File: config.mk
export PLATFORM = asap7
export DESIGN_NAME = parser_ingress_arbiter
export DESIGN_NICKNAME = d
export VERILOG_FILES = /design/src/rtl/parser_pkg.sv /design/src/rtl/parser_ingress_arbiter_rr_pick.sv /design/src/rtl/parser_ingress_arbiter.sv
export SDC_FILE = /design/constraint.sdc
export NUM_CORES = 1
export LEC_CHECK = 0
export BUFFER_PORTS_ARGS = -buffer_cell BUFx4_ASAP7_75t_R
export CORE_MARGIN = 1.2
export CORE_UTILIZATION = 45
export CORNER = BC
export CTS_CLUSTER_SIZE = 20
export DETAILED_ROUTE_END_ITERATION = 12
export PLACE_DENSITY = 0.87
export SLEW_MARGIN = 20
export SYNTH_ARGS = -nofsm -noshare
export SYNTH_HDL_FRONTEND = slang
export SYNTH_SLANG_ARGS = --single-unit
File: constraint.sdc
# times in ps, capacitances in fF
create_clock -name aclk -period 280 [get_ports aclk]
set_input_delay 28 -clock aclk [delete_from_list [all_inputs] [get_ports aclk]]
set_output_delay 28 -clock aclk [all_outputs]
set_load 1 [all_outputs]
File: src/rtl/parser_pkg.sv
// -----------------------------------------------------------------------------
// parser_pkg
// Shared types and helpers for the header-parser front end.
//   arb_state_t       : ingress arbiter FSM state
//   port_w()          : index width for a count, never narrower than one bit
//   ABORT_TDATA_BYTE  : byte pattern replicated across tdata on an abort beat
// -----------------------------------------------------------------------------
package parser_pkg;

    typedef enum logic [1:0] {
        S_IDLE  = 2'd0,
        S_FWD   = 2'd1,
        S_ABORT = 2'd2,
        S_GAP   = 2'd3
    } arb_state_t;

    // Abort beats carry all-zero data; replicated to the bus width by users.
    localparam logic [7:0] ABORT_TDATA_BYTE = 8'h00;

    // max(1, $clog2(n)): a single port still needs a one-bit index.
    function automatic int port_w(input int n);
        return (n > 2) ? $clog2(n) : 1;
    endfunction

endpackage

File: src/rtl/parser_ingress_arbiter_rr_pick.sv
// -----------------------------------------------------------------------------
// rr_pick
// Combinational round-robin priority picker. Searches the request vector
// starting one position after last_idx and wrapping modulo N.
// Ports:
//   req        in  N       request vector
//   last_idx   in  IDX_W   index of the most recent grant
//   pick       out N       one-hot winner (zero when nothing requests)
//   pick_idx   out IDX_W   binary index of the winner
//   pick_valid out 1       at least one request present
// -----------------------------------------------------------------------------
module rr_pick #(
    parameter int N     = 4,
    parameter int IDX_W = 2
) (
    input  logic [N-1:0]     req,
    input  logic [IDX_W-1:0] last_idx,
    output logic [N-1:0]     pick,
    output logic [IDX_W-1:0] pick_idx,
    output logic             pick_valid
);

    // Walk from the farthest candidate to the nearest so the closest
    // requester after last_idx is the final (winning) assignment.
    always_comb begin
        pick       = '0;
        pick_idx   = '0;
        pick_valid = 1'b0;
        for (int k = N; k >= 1; k--) begin
            logic [IDX_W-1:0] cand;
            cand = IDX_W'((int'(last_idx) + k) % N);
            if (req[cand]) begin
                pick       = '0;
                pick[cand] = 1'b1;
                pick_idx   = cand;
                pick_valid = 1'b1;
            end
        end
    end

endmodule

File: src/rtl/parser_ingress_arbiter.sv
// -----------------------------------------------------------------------------
// parser_ingress_arbiter
// Packet-granular round-robin arbiter sharing one header-parser pipeline
// between N_PORTS AXI-stream ingress ports. A grant is held from the first
// beat through tlast, followed by GAP_CYC idle cycles. A stall watchdog
// replaces a stalled packet's tail with a synthetic abort beat and flushes
// the rest of that packet at the source.
// Ports:
//   aclk, areset             clock, synchronous active-high reset
//   s_axis_tdata/tvalid/tlast per-port ingress (port p at [p*DATA_W +: DATA_W])
//   s_axis_tready            per-port ready
//   m_axis_tdata/tvalid/tlast/tready  stream to the parser
//   m_axis_tid               granted port index
//   m_axis_tuser_abort       high only on the synthetic abort beat
//   grant                    one-hot current grant, zero when none
//   pkt_cnt                  completed packets forwarded (wraps)
//   abort_cnt                watchdog aborts (saturates)
// -----------------------------------------------------------------------------
module parser_ingress_arbiter
    import parser_pkg::*;
#(
    parameter int N_PORTS     = 4,
    parameter int DATA_W      = 64,
    parameter int GAP_CYC     = 1,
    parameter int TIMEOUT_CYC = 64,
    localparam int PORT_W     = port_w(N_PORTS)
) (
    input  logic                      aclk,
    input  logic                      areset,
    input  logic [N_PORTS*DATA_W-1:0] s_axis_tdata,
    input  logic [N_PORTS-1:0]        s_axis_tvalid,
    input  logic [N_PORTS-1:0]        s_axis_tlast,
    output logic [N_PORTS-1:0]        s_axis_tready,
    output logic [DATA_W-1:0]         m_axis_tdata,
    output logic                      m_axis_tvalid,
    output logic                      m_axis_tlast,
    input  logic                      m_axis_tready,
    output logic [PORT_W-1:0]         m_axis_tid,
    output logic                      m_axis_tuser_abort,
    output logic [N_PORTS-1:0]        grant,
    output logic [31:0]               pkt_cnt,
    output logic [15:0]               abort_cnt
);

    localparam int WD_W = port_w(TIMEOUT_CYC + 1);
    localparam arb_state_t POST_PKT_STATE = (GAP_CYC == 0) ? S_IDLE : S_GAP;

    arb_state_t          state_reg, state_next;
    logic [N_PORTS-1:0]  grant_reg, grant_next;
    logic [N_PORTS-1:0]  flush_reg, flush_next;
    logic [PORT_W-1:0]   last_grant_reg, last_grant_next;
    logic [WD_W-1:0]     wd_cnt_reg, wd_cnt_next;
    logic [2:0]          gap_cnt_reg, gap_cnt_next;
    logic [31:0]         pkt_cnt_reg, pkt_cnt_next;
    logic [15:0]         abort_cnt_reg, abort_cnt_next;

    logic [N_PORTS-1:0]  eligible;
    logic [N_PORTS-1:0]  flush_done;
    logic [N_PORTS-1:0]  pick;
    logic [PORT_W-1:0]   pick_idx;
    logic                pick_valid;

    // Granted source, selected by last_grant (which holds the current
    // grant index while in S_FWD / S_ABORT).
    logic                g_tvalid;
    logic                g_tlast;
    logic [DATA_W-1:0]   g_tdata;

    assign g_tvalid = s_axis_tvalid[last_grant_reg];
    assign g_tlast  = s_axis_tlast[last_grant_reg];
    assign g_tdata  = s_axis_tdata[int'(last_grant_reg)*DATA_W +: DATA_W];

    generate
        for (genvar gi = 0; gi < N_PORTS; gi++) begin : g_port
            // Flushing ports sink beats in every state; otherwise only the
            // forwarding port sees the parser's ready.
            assign s_axis_tready[gi] = flush_reg[gi]
                                     | ((state_reg == S_FWD) & grant_reg[gi] & m_axis_tready);
            assign flush_done[gi]    = flush_reg[gi] & s_axis_tvalid[gi] & s_axis_tlast[gi];
            assign eligible[gi]      = s_axis_tvalid[gi] & ~flush_reg[gi];
        end
    endgenerate

    rr_pick #(
        .N     (N_PORTS),
        .IDX_W (PORT_W)
    ) u_pick (
        .req        (eligible),
        .last_idx   (last_grant_reg),
        .pick       (pick),
        .pick_idx   (pick_idx),
        .pick_valid (pick_valid)
    );

    always_comb begin
        state_next      = state_reg;
        grant_next      = grant_reg;
        last_grant_next = last_grant_reg;
        wd_cnt_next     = wd_cnt_reg;
        gap_cnt_next    = gap_cnt_reg;
        pkt_cnt_next    = pkt_cnt_reg;
        abort_cnt_next  = abort_cnt_reg;
        flush_next      = flush_reg & ~flush_done;

        case (state_reg)
            S_IDLE: begin
                if (pick_valid) begin
                    grant_next      = pick;
                    last_grant_next = pick_idx;
                    wd_cnt_next     = '0;
                    state_next      = S_FWD;
                end
            end
            S_FWD: begin
                if (g_tvalid) begin
                    // Any valid cycle restarts the stall count, even when the
                    // parser is backpressuring.
                    wd_cnt_next = '0;
                    if (m_axis_tready && g_tlast) begin
                        pkt_cnt_next = pkt_cnt_reg + 32'd1;
                        grant_next   = '0;
                        gap_cnt_next = '0;
                        state_next   = POST_PKT_STATE;
                    end
                end else if (TIMEOUT_CYC != 0) begin
                    // Abort on the cycle the count would reach TIMEOUT_CYC.
                    if (wd_cnt_reg == WD_W'(TIMEOUT_CYC - 1)) begin
                        wd_cnt_next = '0;
                        state_next  = S_ABORT;
                    end else begin
                        wd_cnt_next = wd_cnt_reg + 1'b1;
                    end
                end
            end
            S_ABORT: begin
                if (m_axis_tready) begin
                    if (abort_cnt_reg != 16'hFFFF) begin
                        abort_cnt_next = abort_cnt_reg + 16'd1;
                    end
                    flush_next[last_grant_reg] = 1'b1;
                    grant_next   = '0;
                    gap_cnt_next = '0;
                    state_next   = POST_PKT_STATE;
                end
            end
            S_GAP: begin
                if (gap_cnt_reg == 3'(GAP_CYC - 1)) begin
                    gap_cnt_next = '0;
                    state_next   = S_IDLE;
                end else begin
                    gap_cnt_next = gap_cnt_reg + 3'd1;
                end
            end
            default: state_next = S_IDLE;
        endcase
    end

    always_ff @(posedge aclk) begin
        if (areset) begin
            state_reg      <= S_IDLE;
            grant_reg      <= '0;
            flush_reg      <= '0;
            last_grant_reg <= PORT_W'(N_PORTS - 1);
            wd_cnt_reg     <= '0;
            gap_cnt_reg    <= '0;
            pkt_cnt_reg    <= '0;
            abort_cnt_reg  <= '0;
        end else begin
            state_reg      <= state_next;
            grant_reg      <= grant_next;
            flush_reg      <= flush_next;
            last_grant_reg <= last_grant_next;
            wd_cnt_reg     <= wd_cnt_next;
            gap_cnt_reg    <= gap_cnt_next;
            pkt_cnt_reg    <= pkt_cnt_next;
            abort_cnt_reg  <= abort_cnt_next;
        end
    end

    // Pass-through mux: no buffering between the granted source and the parser.
    always_comb begin
        m_axis_tdata       = '0;
        m_axis_tvalid      = 1'b0;
        m_axis_tlast       = 1'b0;
        m_axis_tid         = '0;
        m_axis_tuser_abort = 1'b0;
        case (state_reg)
            S_FWD: begin
                m_axis_tdata  = g_tdata;
                m_axis_tvalid = g_tvalid;
                m_axis_tlast  = g_tlast;
                m_axis_tid    = last_grant_reg;
            end
            S_ABORT: begin
                m_axis_tdata       = {(DATA_W/8){ABORT_TDATA_BYTE}};
                m_axis_tvalid      = 1'b1;
                m_axis_tlast       = 1'b1;
                m_axis_tid         = last_grant_reg;
                m_axis_tuser_abort = 1'b1;
            end
            default: ;
        endcase
    end

    assign grant     = grant_reg;
    assign pkt_cnt   = pkt_cnt_reg;
    assign abort_cnt = abort_cnt_reg;

endmodule

* Word level (Yosys, flattened, before mapping)
Cells that the tools add are included.
** Cells by class
- Shift operators :: 1
- Add/sub/neg operators :: 8
- Reductions and logical operators :: 19
- Div/mod/pow operators :: 0
- Order comparisons :: 10
- Eq/ne operators :: 12
- Multiplexer cells :: 62
- Multipliers :: 0
- Bitwise logic cells :: 31
** Operators by type and width (number)
- 256-bit by 9-bit indexed part select with 64-bit output :: 1
- 64-bit 2-to-1 mux :: 1
- 4-bit 2-to-1 mux :: 10
- 32-bit by 1-bit adder with 32-bit output, second input constant :: 1
- 2-bit 2-to-1 mux :: 11
- 7-bit 2-to-1 mux :: 3
- 1-bit bitwise AND :: 20
- 16-bit by 1-bit adder with 16-bit output, second input constant :: 1
- 1-bit 2-to-1 mux :: 16
- 16-bit inequality test, second input constant :: 1
- 2-bit by 3-bit less-than comparator with 1-bit output, second input constant :: 5
- 7-bit one-hot mux with 2 select lines :: 1
- 1-bit binary-select mux with 2-bit select :: 6
- 3-bit 2-to-1 mux :: 4
- 4-bit one-hot mux with 3 select lines :: 1
- 1-bit demux with 2-bit select :: 5
- 2-bit by 1-bit >= comparator with 1-bit output, second input constant :: 5
- 5-bit AND reduction :: 2
- 3-bit one-hot mux with 3 select lines :: 1
- 2-bit inequality test, second input constant :: 4
- 2-bit one-hot mux with 4 select lines :: 1
- 7-bit by 1-bit adder with 7-bit output, second input constant :: 1
- 7-bit by 6-bit == test with 1-bit output, second input constant :: 1
- 1-bit logical AND :: 6
- other kinds (21) :: 35
** Storage, ports and cells
- Word-level logic and storage cells :: 151
- Input port bits :: 267
- Bits in registers :: 70
- Output and inout bits :: 125
- Bits in writable memories :: 0
- Memory bits (read-only) :: 0
- Memories kept :: 0
- Bits in latches :: 0

* Logic depth before layout (Yosys ltp)
Gate-level depths: netlist of run 1.
- Depth after elaboration :: 11
- Depth in mapped cells :: 9
- Depth with buffers taken out :: 6

* Modules after synthesis
A second synthesis of run 1 with hierarchy kept.
** Second synthesis, totals
- Cell total of the unflattened synthesis :: 974
- Area total of the unflattened synthesis :: 104.232 um^2
** By module, submodules not included
- parser_ingress_arbiter :: instances 1, area each 100.806 um^2, sequential area each 20.412 um^2, cells an instance 940
- rr_pick :: instances 1, area each 3.426 um^2, sequential area each 0.000 um^2, cells an instance 34

* Worst setup path after synthesis of run 1
Ideal clock, no wire load.
- Kind :: register -> register
- Start point :: reg last_grant_reg[0]
- End point :: reg pkt_cnt_reg[26] (netlist: pkt_cnt[26])
- Arrival :: 225.4 ps
- Path slack :: 39.4 ps
- Stages on the path, launching flop included :: 10
- Setup time :: 15.2 ps
- Period minus slack after synthesis :: 240.6 ps
- Path buffers :: 3
- Required time :: 264.8 ps
- Path through :: DFFHQNx1 BUFx6f INVx4 OA211x2 OR5x1 BUFx3 OR5x1 BUFx6f OAI21x1 AND3x2
** Between the ends
- Cells in the longest elaborated chain, start to end :: 4
- Elaborated cells on any way between the ends :: 6
- Classes of those cells :: mux (4); reduce/logical (2)
** Ends and longest elaborated chain
- start: declaration :: RTL line parser_ingress_arbiter.sv:51 : logic [PORT_W-1:0] last_grant_reg, last_grant_next;
- start signal: assignment :: RTL line parser_ingress_arbiter.sv:163 : last_grant_reg <= PORT_W'(N_PORTS - 1);
- start signal: assignment :: RTL line parser_ingress_arbiter.sv:172 : last_grant_reg <= last_grant_next;
- 1-bit binary-select mux with 2-bit select :: RTL line parser_ingress_arbiter.sv:70 : assign g_tlast = s_axis_tlast[last_grant_reg];
- 1-bit 2-to-1 mux (not written as such) :: RTL line parser_ingress_arbiter.sv:70
- 1-bit logical AND :: RTL line parser_ingress_arbiter.sv:119 : if (m_axis_tready && g_tlast) begin
- 3-bit AND reduction (no source line) *
- end signal: assignment :: RTL line parser_ingress_arbiter.sv:175 : pkt_cnt_reg <= pkt_cnt_next;
- end: declaration :: RTL line parser_ingress_arbiter.sv:54 : logic [31:0] pkt_cnt_reg, pkt_cnt_next;
Mark *: on every way between the ends. The rest lies on a longest branch, timed or not. The select of a mux whose other input is x is not followed.
A chain may end at the register's enable or synchronous reset.

* Worst setup path after layout of run 1
- Start point :: reg last_grant_reg[1]
- End point :: out m_axis_tdata[3]
** Between the ends
- Cells in the longest elaborated chain, start to end :: 2
** Ends and longest elaborated chain
- 256-bit by 9-bit indexed part select with 64-bit output :: RTL line parser_ingress_arbiter.sv:71 : assign g_tdata = s_axis_tdata[int'(last_grant_reg)*DATA_W +: DATA_W];
- 64-bit 2-to-1 mux :: RTL line parser_ingress_arbiter.sv:187 : case (state_reg)
- end: declaration :: RTL line parser_ingress_arbiter.sv:34 : output logic [DATA_W-1:0] m_axis_tdata,
Every way passes these cells.

==> reports/qor.yml, run 1 <==
drcViolationCount: 0
violations: "setup timing"
core.rowCount: 53
async_flop_share_pct: 0
synth_cell_types: 35
cap_violations: 0
grt.total_usage_pct: 13.6
path_class: "flop to output port"
final_nets: 1544
placed_area_um2: 136
fin_tns_setup_ps: -0.578
synth.area.top_cells: "DFFHQNx1 (21%), AND2x2 (14%), AO21x1 (13%)"
grt-ovfl-total: 0
die_h_um: 17.1
hold_class: "input pin to flop"
drive_above_1_share_pct: 62.2
largest_register_ffs: 32
gp_congestion: 0.611
htreeDepth: 3
drv_slew: 0
pre_cts_ws_ps: 2.15
drt_first_pass_iters: 4
cts_max_path_buffers: 2
p_leak_nw: 102
tritoncts: "built"
hold_buffers: 0
clock_latency_ps: 48
cts_buffers: 9
synth_area_um2: 96.7
cp-start-kind: "flop"
critPathMaxFanout: 46
drtIter0Drc: 256
vdd.ir_drop.worst_v: 0.00746
max_slew_margin_pct: 59.8
min_period_ps: 281
yosysWarnings: 1
clkSinkCount: 70
path_delay_family: "buffers and inverters"
fin_area_um2: 140
grt_pass1_vias: 9179
finalHoldViolCount: 0
finalSetupViolCount: 1
synth_most_common_cell: "AND2x2"
skew_ps: 3.32
rsz0062_at_grt: "true"
io_pins: 392
endpoint_kind: "output port"
synth_cells: 916
critPathBufInv: 4
clk_pin_slew_worst_paths_ps: 16
mappedNetlistNets: 1183
via_per_inst: 7.24
fin_crit_sh_pct: 100
yosysSeqAreaShare_pct: 21.1
drtAntennaViolNets: 0
cp_cell_sequence: "BUFx16f, INVx3, BUFx10, AO21x1, OR2x2, OA211x2, BUFx4"
vias: 10000
clock.fmax_mhz: 3560
cts-root-buf: "BUFx4"
status: "finished with violations"
port_buffers: 391
grt_max_degree: 66
n_antenna_cell: 0
start_util_pct: 46.3
core_area_um2: 209
area_growth_pct: 44.5
die_w_um: 17.1
critical_path.max_stage_delay_ps: 53
die_area_um2: 291
grt_pass1_wl_um: 4970
synthTopCellsByCount: "AND2x2 (157), AO21x1 (143), OR2x2 (80), INVx1 (72), OA211x2 (72)"
setup_slack_ps: -0.578
critPathArrivalTime_ps: 253
routedWlPerCell_um: 2.47
synth_top_area_cell: "DFFHQNx1"
drt-total-wl_um: 3430
powerDensity_nw_per_um2: 22400
crit_slowest_cell: "DFFHQNx2"
syn_avg_cell_area_um2: 0.106
ys_ff_latch: 70
dp_hpwl_um: 2700
synth_top_area_share_pct: 21.1
critPathRequiredTime_ps: 252
synthFlopType: "DFFHQNx1"
worstMarginPinSlew_ps: 129
==> through the flow <==
stage	power, mW	std cells	util, %	hold WS [ps]
after floorplan	2.21	916	-	33.3
after global placement	2.80	1363	65.4	40.5
after detailed placement	2.81	1363	65.4	41.0
after CTS	3.07	1380	66.3	2.14
after global routing	3.24	1387	67.0	2.30
final	3.14	1387	67.0	4.12
==> power breakdown <==
part | internal, mW | switching, mW | leakage (nW)
Clock | 0.101 | 0.139 | 1.04
Sequential | 0.418 | 0.0262 | 11.5
Combinational | 1.45 | 0.997 | 89.7
==> area by class of cell <==
type,count,area [um2]
Timing Repair Buffer,421,43.5
Tap cell,106,3.09
Sequential cell,70,20.4
Multi-Input combinational cell,701,67.9
Fill cell,1139,68.9
Clock inverter,3,0.248
Clock buffer,12,1.18
Inverter,74,3.34
==> metal layers <==
| metal | up-vias | wire length [um] | track usage (%) |
|---|---|---|---|
| M7 | - | 0 | 0 |
| M6 | 0 | 0 | 0 |
| M5 | 0 | 245 | 5.74 |
| M4 | 226 | 607 | 7.51 |
| M3 | 887 | 1480 | 25.4 |
| M2 | 5063 | 1110 | 28.0 |
| M1 | 3871 | - | - |
==> kinds of logic after synthesis <==
| kind of cell | synth area share, % |
|---|---|
| AO/OA/AOI/OAI | 30.2 |
| XOR/XNOR | 2.02 |
| buffers and inverters | 9.12 |
| flip-flops | 21.1 |
| AND/OR/NAND/NOR | 37.6 |
==> cells in the final DEF, fill, tap and decap left out, drive strengths merged <==
cell	count
NOR3	2
AOI21	5
AND2	157
DFFHQN	70
AO21	143
AND3	45
AO221	2
NAND2	35
OA31	1
OA211	72
AND4	2
AOI221	1
OR3	39
BUF	433
INV	77
OA21	27
OAI21	21
XNOR2	12
OR5	12
AO33	1
AND5	1
OR2	80
OR4	18
NOR2	14
AO31	1
AO32	6
AOI211	4
==> repair_timing <==
action | 4_1_cts | 5_1_grt
endpoints found under the setup margin | 65 | 66
gates resized for setup | 6 | 13
pin swaps | 0 | 13
cloned | 1 | 2
setup buffers | 1 | 5
==> worst paths after layout <==
path,slack [ps],cells past startpoint,from,to
hold reg to reg,42,2,wd_cnt_reg[6],wd_cnt_reg[6]
setup reg to reg,9,8,last_grant_reg[1],pkt_cnt[12]
hold / removal,4,2,areset,flush_reg[2]
setup / recovery,-0.6,7,last_grant_reg[1],m_axis_tdata[3]
Note: power is estimated with default switching activity, not from simulation.
==> run 2: changes to the inputs <==
Settings changed: ABC_AREA set to 1, CORE_ASPECT_RATIO set to 0.7, HOLD_SLACK_MARGIN set to 15.0.
==> reports/qor.yml, run 2 <==
tritoncts: "built"
m3_usage_pct: 21.8  # -3.6 points
crit_slowest_cell: "DFFHQNx2"
via_per_inst: 7.42  # +2.4%
grt.m4_usage_pct: 6.77  # -0.74 points
clk_pin_slew_worst_paths_ps: 19  # +3 ps
grt.busiest_layer: "M2"
drv_slew: 0  # unchanged
cp_cell_sequence: "BUFx6f, AND2x2, BUFx12f, AO22x2, OA21x2, BUFx4"
core.rowCount: 44  # -17%
synthTopCellsByCount: "AO22x1 (128), INVx1 (92), NAND2x1 (81), OA21x2 (78), NOR2x1 (77)"
utilization_pct: 67.4  # +0.42 points
cts-root-buf: "BUFx4"
violations: "setup timing"
die_w_um: 19.9  # +16%
final_common_cell: "BUFx4"
synth_top_area_share_pct: 21.3  # +0.14 points
m2_usage_pct: 28.6  # +0.58 points
port_buffers: 391  # unchanged
worstMarginPinSlew_ps: 133  # +4.69 ps
placed_area_um2: 135  # -0.77%
drtAntennaViolNets: 0  # unchanged
drtIter0Drc: 200  # -22%
critPathRequiredTime_ps: 252  # about the same
path_class: "flop to output port"
core_area_um2: 207  # -0.99%
p_leak_nw: 90.2  # -12%
drcViolationCount: 0  # unchanged
grt_max_degree: 68  # +3.0%
area_growth_pct: 44.9
power_mw: 2.58  # -18%
synthXorXnorAreaFrac_pct: 1.50  # -0.52 points
synth-adder-area-share_pct: 0  # unchanged
gp_congestion: 0.615  # +0.65%
syn_avg_cell_area_um2: 0.115  # +9.0%
grt-ovfl-total: 0  # unchanged
htreeDepth: 3  # unchanged
cts_max_path_buffers: 2  # unchanged
largest_register_ffs: 32  # unchanged
dp_hpwl_um: 2640  # -2.3%
hold_class: "input pin to flop"
die_area_um2: 290  # -0.19%
clock.fmax_mhz: 3250  # -8.9%
synth_most_common_cell: "AO22x1"
synth_top_area_cell: "DFFHQNx1"
clkSinkCount: 70  # unchanged
critical_path.max_stage_delay_ps: 54  # about the same
clock_latency_ps: 49  # about the same
fin_area_um2: 139  # -0.38%
n_fill_cell: 1030  # -9.6%
fin_crit_sh_pct: 110  # +9.7 points
synth_comb_area_leader: "compound AO/OA/AOI/OAI gates"
synthFlopType: "DFFHQNx1"
drive_above_1_share_pct: 50.0  # -12 points
min_period_ps: 308  # +27.3 ps
endpoint_kind: "output port"
yosysSeqAreaShare_pct: 21.3  # +0.14 points
synth_simple_gate_area_share_pct: 24.8  # -13 points
yosysWarnings: 1  # unchanged
critPathMaxFanout: 67  # +46%
synth.area.top_cells: "DFFHQNx1 (21%), AO22x1 (17%), OA21x2 (8.3%)"
ys_ff_latch: 70  # unchanged
max_slew_margin_pct: 58.4  # -1.5 points
die_h_um: 14.6  # -14%
n_antenna_cell: 0  # unchanged
synth_cell_types: 34  # -2.9%
finalSetupViolCount: 54  # +53
vias: 9579  # -4.7%
cap_violations: 0  # unchanged
critPathArrivalTime_ps: 280  # +27 ps
cp-start-kind: "flop"
grt_pass1_vias: 8416  # -8.3%
grt_pass1_wl_um: 4700  # -5.5%
skew_ps: 3.46  # +0.147 ps
critPathBufInv: 3  # -1
status: "finished with violations"
path_delay_family: "buffers and inverters"
pre_cts_ws_ps: 25.4  # +23.3 ps
final_nets: 1465  # -5.1%
finalHoldViolCount: 0  # unchanged
layout_common_cells: "BUFx4 (400), AO22x1 (96), INVx1 (92)"
cts_buffers: 9  # unchanged
fin_tns_setup_ps: -846  # -845 ps
start_util_pct: 46.5  # +0.15 points
drt_first_pass_iters: 4  # unchanged
powerDensity_nw_per_um2: 18500  # -18%
routedWlPerCell_um: 2.53  # +2.1%
synth_compound_area_share_pct: 42.9  # +13 points
synth_cells: 835  # -8.8%
setup_slack_ps: -27.9  # -27.3 ps
synth_area_um2: 96.0  # -0.66%
drt-total-wl_um: 3260  # -5.0%
mappedNetlistNets: 1102  # -6.8%
io_pins: 392  # unchanged
grt.total_usage_pct: 12.8  # -0.70 points
async_flop_share_pct: 0  # unchanged
vdd.ir_drop.worst_v: 0.00839  # +12%
==> run 2: cell count changes in the layout (fill, tap and decap cells not counted), moves of 36 or more <==
| cell | delta |
|---|---|
| AND2x2 | -122 |
| AO21x1 | -111 |
| AO22x1 | +96 |
| AOI21x1 | +54 |
| NAND2x1 | +46 |
| NOR2x1 | +62 |
| OA211x2 | -71 |
| OA21x2 | +51 |
| OR2x2 | -79 |
| OR3x1 | -36 |
==> run 2: timing repair <==
item,in CTS,in global routing
pin swaps,0,25
hold endpoints to repair,1,1
resized for setup,12,55
setup buffers,0,1
hold buffers,1,1
endpoints found under the setup margin,64,64
==> run 2: cell families (layout without fill, tap and decap cells) <==
logic type,count (synthesis),in the layout
AOI/OAI and AO/OA,351,351
and+or+nand+nor,247,247
buffers and inverters,158,526
DFF,70,70
xor gates and xnor gates,9,9
==> run 2: worst paths after layout <==
| kind | from | endpoint | slack, ps | cells past startpoint |
|---|---|---|---|---|
| hold / removal | s_axis_tlast[3] | flush_reg[3] | 16 | 4 |
| setup / recovery | last_grant_reg[1] | m_axis_tdata[41] | -28 | 6 |
| setup reg to reg | abort_cnt[0] | abort_cnt[8] | 25 | 10 |
| hold reg to reg | wd_cnt_reg[6] | wd_cnt_reg[6] | 37 | 1 |
==> run 2: final cells by class <==
cell class	count	area [um2]	area share, %
Inverter	102	4.65	3.34
Tap cell	88	2.57	1.84
Sequential cell	70	20.5	14.7
Clock buffer	12	1.82	1.31
Clock inverter	4	0.394	0.283
Multi-Input combinational cell	607	67.0	48.2
Timing Repair Buffer	408	42.3	30.4
==> run 2: metal layers <==
layer	vias to the layer above	wire length, um	share of wire [%]
M7	-	0	0
M6	0	0	0
M5	0	292	9.0
M4	286	532	16
M3	834	1330	41
M2	4832	1110	34
M1	3627	-	-
==> run 2: tightest hold or removal path, delay by kind of cell <==
family / cells / cell delay [ps]
AOI/OAI and AO/OA: 2 / 19
buffers and inverters: 1 / 16
and+or+nand+nor: 1 / 14
==> run 2: metrics by stage <==
| stage | instances | hold WS (ps) |
|---|---|---|
| after floorplan | 835 | 35.3 |
| after global placement | 1272 | 36.6 |
| after detailed placement | 1272 | 36.5 |
| after CTS | 1289 | 15.7 |
| after global routing | 1291 | 15.4 |
| final | 1291 | 15.9 |
==> run 2: power by group <==
part	switching, mW	internal (mW)	total [mW]
Clock	0.156	0.183	0.339
Combinational	0.869	0.917	1.79
Sequential	0.0313	0.421	0.452
Total	1.06	1.52	2.58
==> run 3: changes to the inputs <==
Settings changed: ABC_AREA 1 to not set, CAP_MARGIN set to 25, PLACE_DENSITY 0.87 to 0.8.
==> reports/qor.yml, run 3 (synthesized netlist as in run 1, its figures left out) <==
status: "finished with violations"
violations: "setup timing"
critPathArrivalTime_ps: 270  # -10 ps
drcViolationCount: 0  # unchanged
cts_buffers: 9  # unchanged
final_nets: 1549  # +5.7%
die_h_um: 14.7  # +0.28%
clk_pin_slew_worst_paths_ps: 20  # about the same
drtIter0Drc: 294  # +47%
htreeDepth: 3  # unchanged
reg2reg_depth: 8  # -2
core.rowCount: 44  # unchanged
min_period_ps: 298  # -9.58 ps
grt_pass1_vias: 9087  # +8.0%
core_area_um2: 207  # +0.31%
path_class: "flop to output port"
powerDensity_nw_per_um2: 22900  # +24%
fin_crit_sh_pct: 107  # -3.4 points
drt-total-wl_um: 3350  # +2.6%
drt_first_pass_iters: 4  # unchanged
drtAntennaViolNets: 0  # unchanged
grt-ovfl-total: 0  # unchanged
fin_tns_setup_ps: -358  # +487 ps
largest_register_ffs: 32  # unchanged
drive_above_1_share_pct: 62.2  # +12 points
hold_path_end: "flush_reg[2]"
clock_latency_ps: 49  # about the same
utilization_pct: 67.8  # +0.40 points
cts-root-buf: "BUFx4"
worstMarginPinSlew_ps: 202  # +68.5 ps
vias: 10000  # +4.7%
final_common_cell: "BUFx4"
regToRegStartpoint: "last_grant_reg[1]"
r2r_slack_ps: 18  # -6 ps
via_per_inst: 7.29  # -1.7%
port_buffers: 391  # unchanged
finalSetupViolCount: 35  # -35%
clock.fmax_mhz: 3350  # +3.2%
min_from: "s_axis_tlast[2]"
m4WireLength_um: 560  # +5.3%
p_leak_nw: 103  # +15%
r2r_end: "pkt_cnt[14]"
cap_violations: 0  # unchanged
rsz0062_at_grt: "false"
io_pins: 392  # unchanged
vdd.ir_drop.worst_v: 0.00848  # +1.0%
critPathMaxFanout: 76  # +13%
layout_common_cells: "BUFx4 (400), AND2x2 (154), AO21x1 (143)"
die_w_um: 19.9  # +0.30%
dr_wl_m3_um: 1260  # -5.0%
area_growth_pct: 45.3
drv_slew: 0  # unchanged
critPathRequiredTime_ps: 252  # about the same
endpoint_kind: "output port"
n_antenna_cell: 0  # unchanged
cp-start-kind: "flop"
grt_max_degree: 77  # +13%
min_delay_path_depth: 4  # unchanged
dp_hpwl_um: 2700  # +2.0%
finalHoldViolCount: 0  # unchanged
wl_m2_um: 1120  # +0.81%
grt_pass1_wl_um: 4960  # +5.6%
clkSinkCount: 70  # unchanged
start_util_pct: 46.7  # +0.17 points
gp_congestion: 0.612  # -0.57%
tritoncts: "built"
hold_class: "input pin to flop"
grt.total_usage_pct: 13.5  # +0.66 points
skew_ps: 4.00  # +0.540 ps
die_area_um2: 292  # +0.58%
routedWlPerCell_um: 2.43  # -3.6%
max_slew_margin_pct: 36.9  # -21 points
cts_max_path_buffers: 2  # unchanged
setup_slack_ps: -18.3  # +9.58 ps
[run 3: critical path, cell delays in order, from the launching register on]
cell and delay (ps):
DFFHQNx2 53, BUFx6f 24, OR2x2 37, OA211x2 26, BUFx4 19
[run 3: power by group]
group	total (mW)	switching, mW	internal [mW]
logic	2.43	0.981	1.45
clock network	0.351	0.165	0.186
registers	0.440	0.0232	0.417
[run 3: per-stage QoR]
stage / hold slack, ps / total power [mW] / area (um2) / worst slack, ps / std cells
after CTS: 15.2 / 3.17 / 140 / 0.997 / 1375
final: 17.9 / 3.22 / 140 / -18.3 / 1375
after global routing: 15.8 / 3.33 / 140 / 0.136 / 1375
after floorplan: 33.3 / 2.21 / 96.7 / 39.4 / 916
after global placement: 40.3 / 2.81 / 136 / 21.0 / 1346
after detailed placement: 40.2 / 2.82 / 136 / 18.7 / 1346
[run 3: how the worst max path moves through the flow]
stage                                   to  cells past startpoint         startpoint  slack [ps]
final                     m_axis_tdata[16]                      4  last_grant_reg[0]         -18
after global placement       wd_cnt_reg[1]                      7  last_grant_reg[1]          21
after detailed placement          grant[1]                      7  last_grant_reg[1]          19
after global routing      m_axis_tdata[57]                      4  last_grant_reg[0]         0.1
after floorplan                pkt_cnt[26]                      9  last_grant_reg[0]          39
after CTS                 m_axis_tdata[13]                      7  last_grant_reg[1]           1
[run 3: final cells by class]
type	instances	area (um2)
clock buffer	11	1.79
fill	1208	66.8
multi-input combinational	701	67.6
sequential	70	20.4
tap	88	2.57
timing repair buffer	426	43.9
clock inverter	5	0.729
inverter	74	3.37
[run 3: what timing repair did]
action                                  CTS  global route
endpoints found under the setup margin   64            56
gates resized for setup                   3            16
endpoints found under the hold margin     9             0
hold buffers                             12             0
setup buffers                             1             0
[run 3: per-layer routing]
layer | share of wire, % | track usage (%)
M5 | 12 | 9.36
M4 | 17 | 8.98
M7 | 0 | 0
M6 | 0 | 0
M3 | 38 | 21.2
M2 | 33 | 28.1
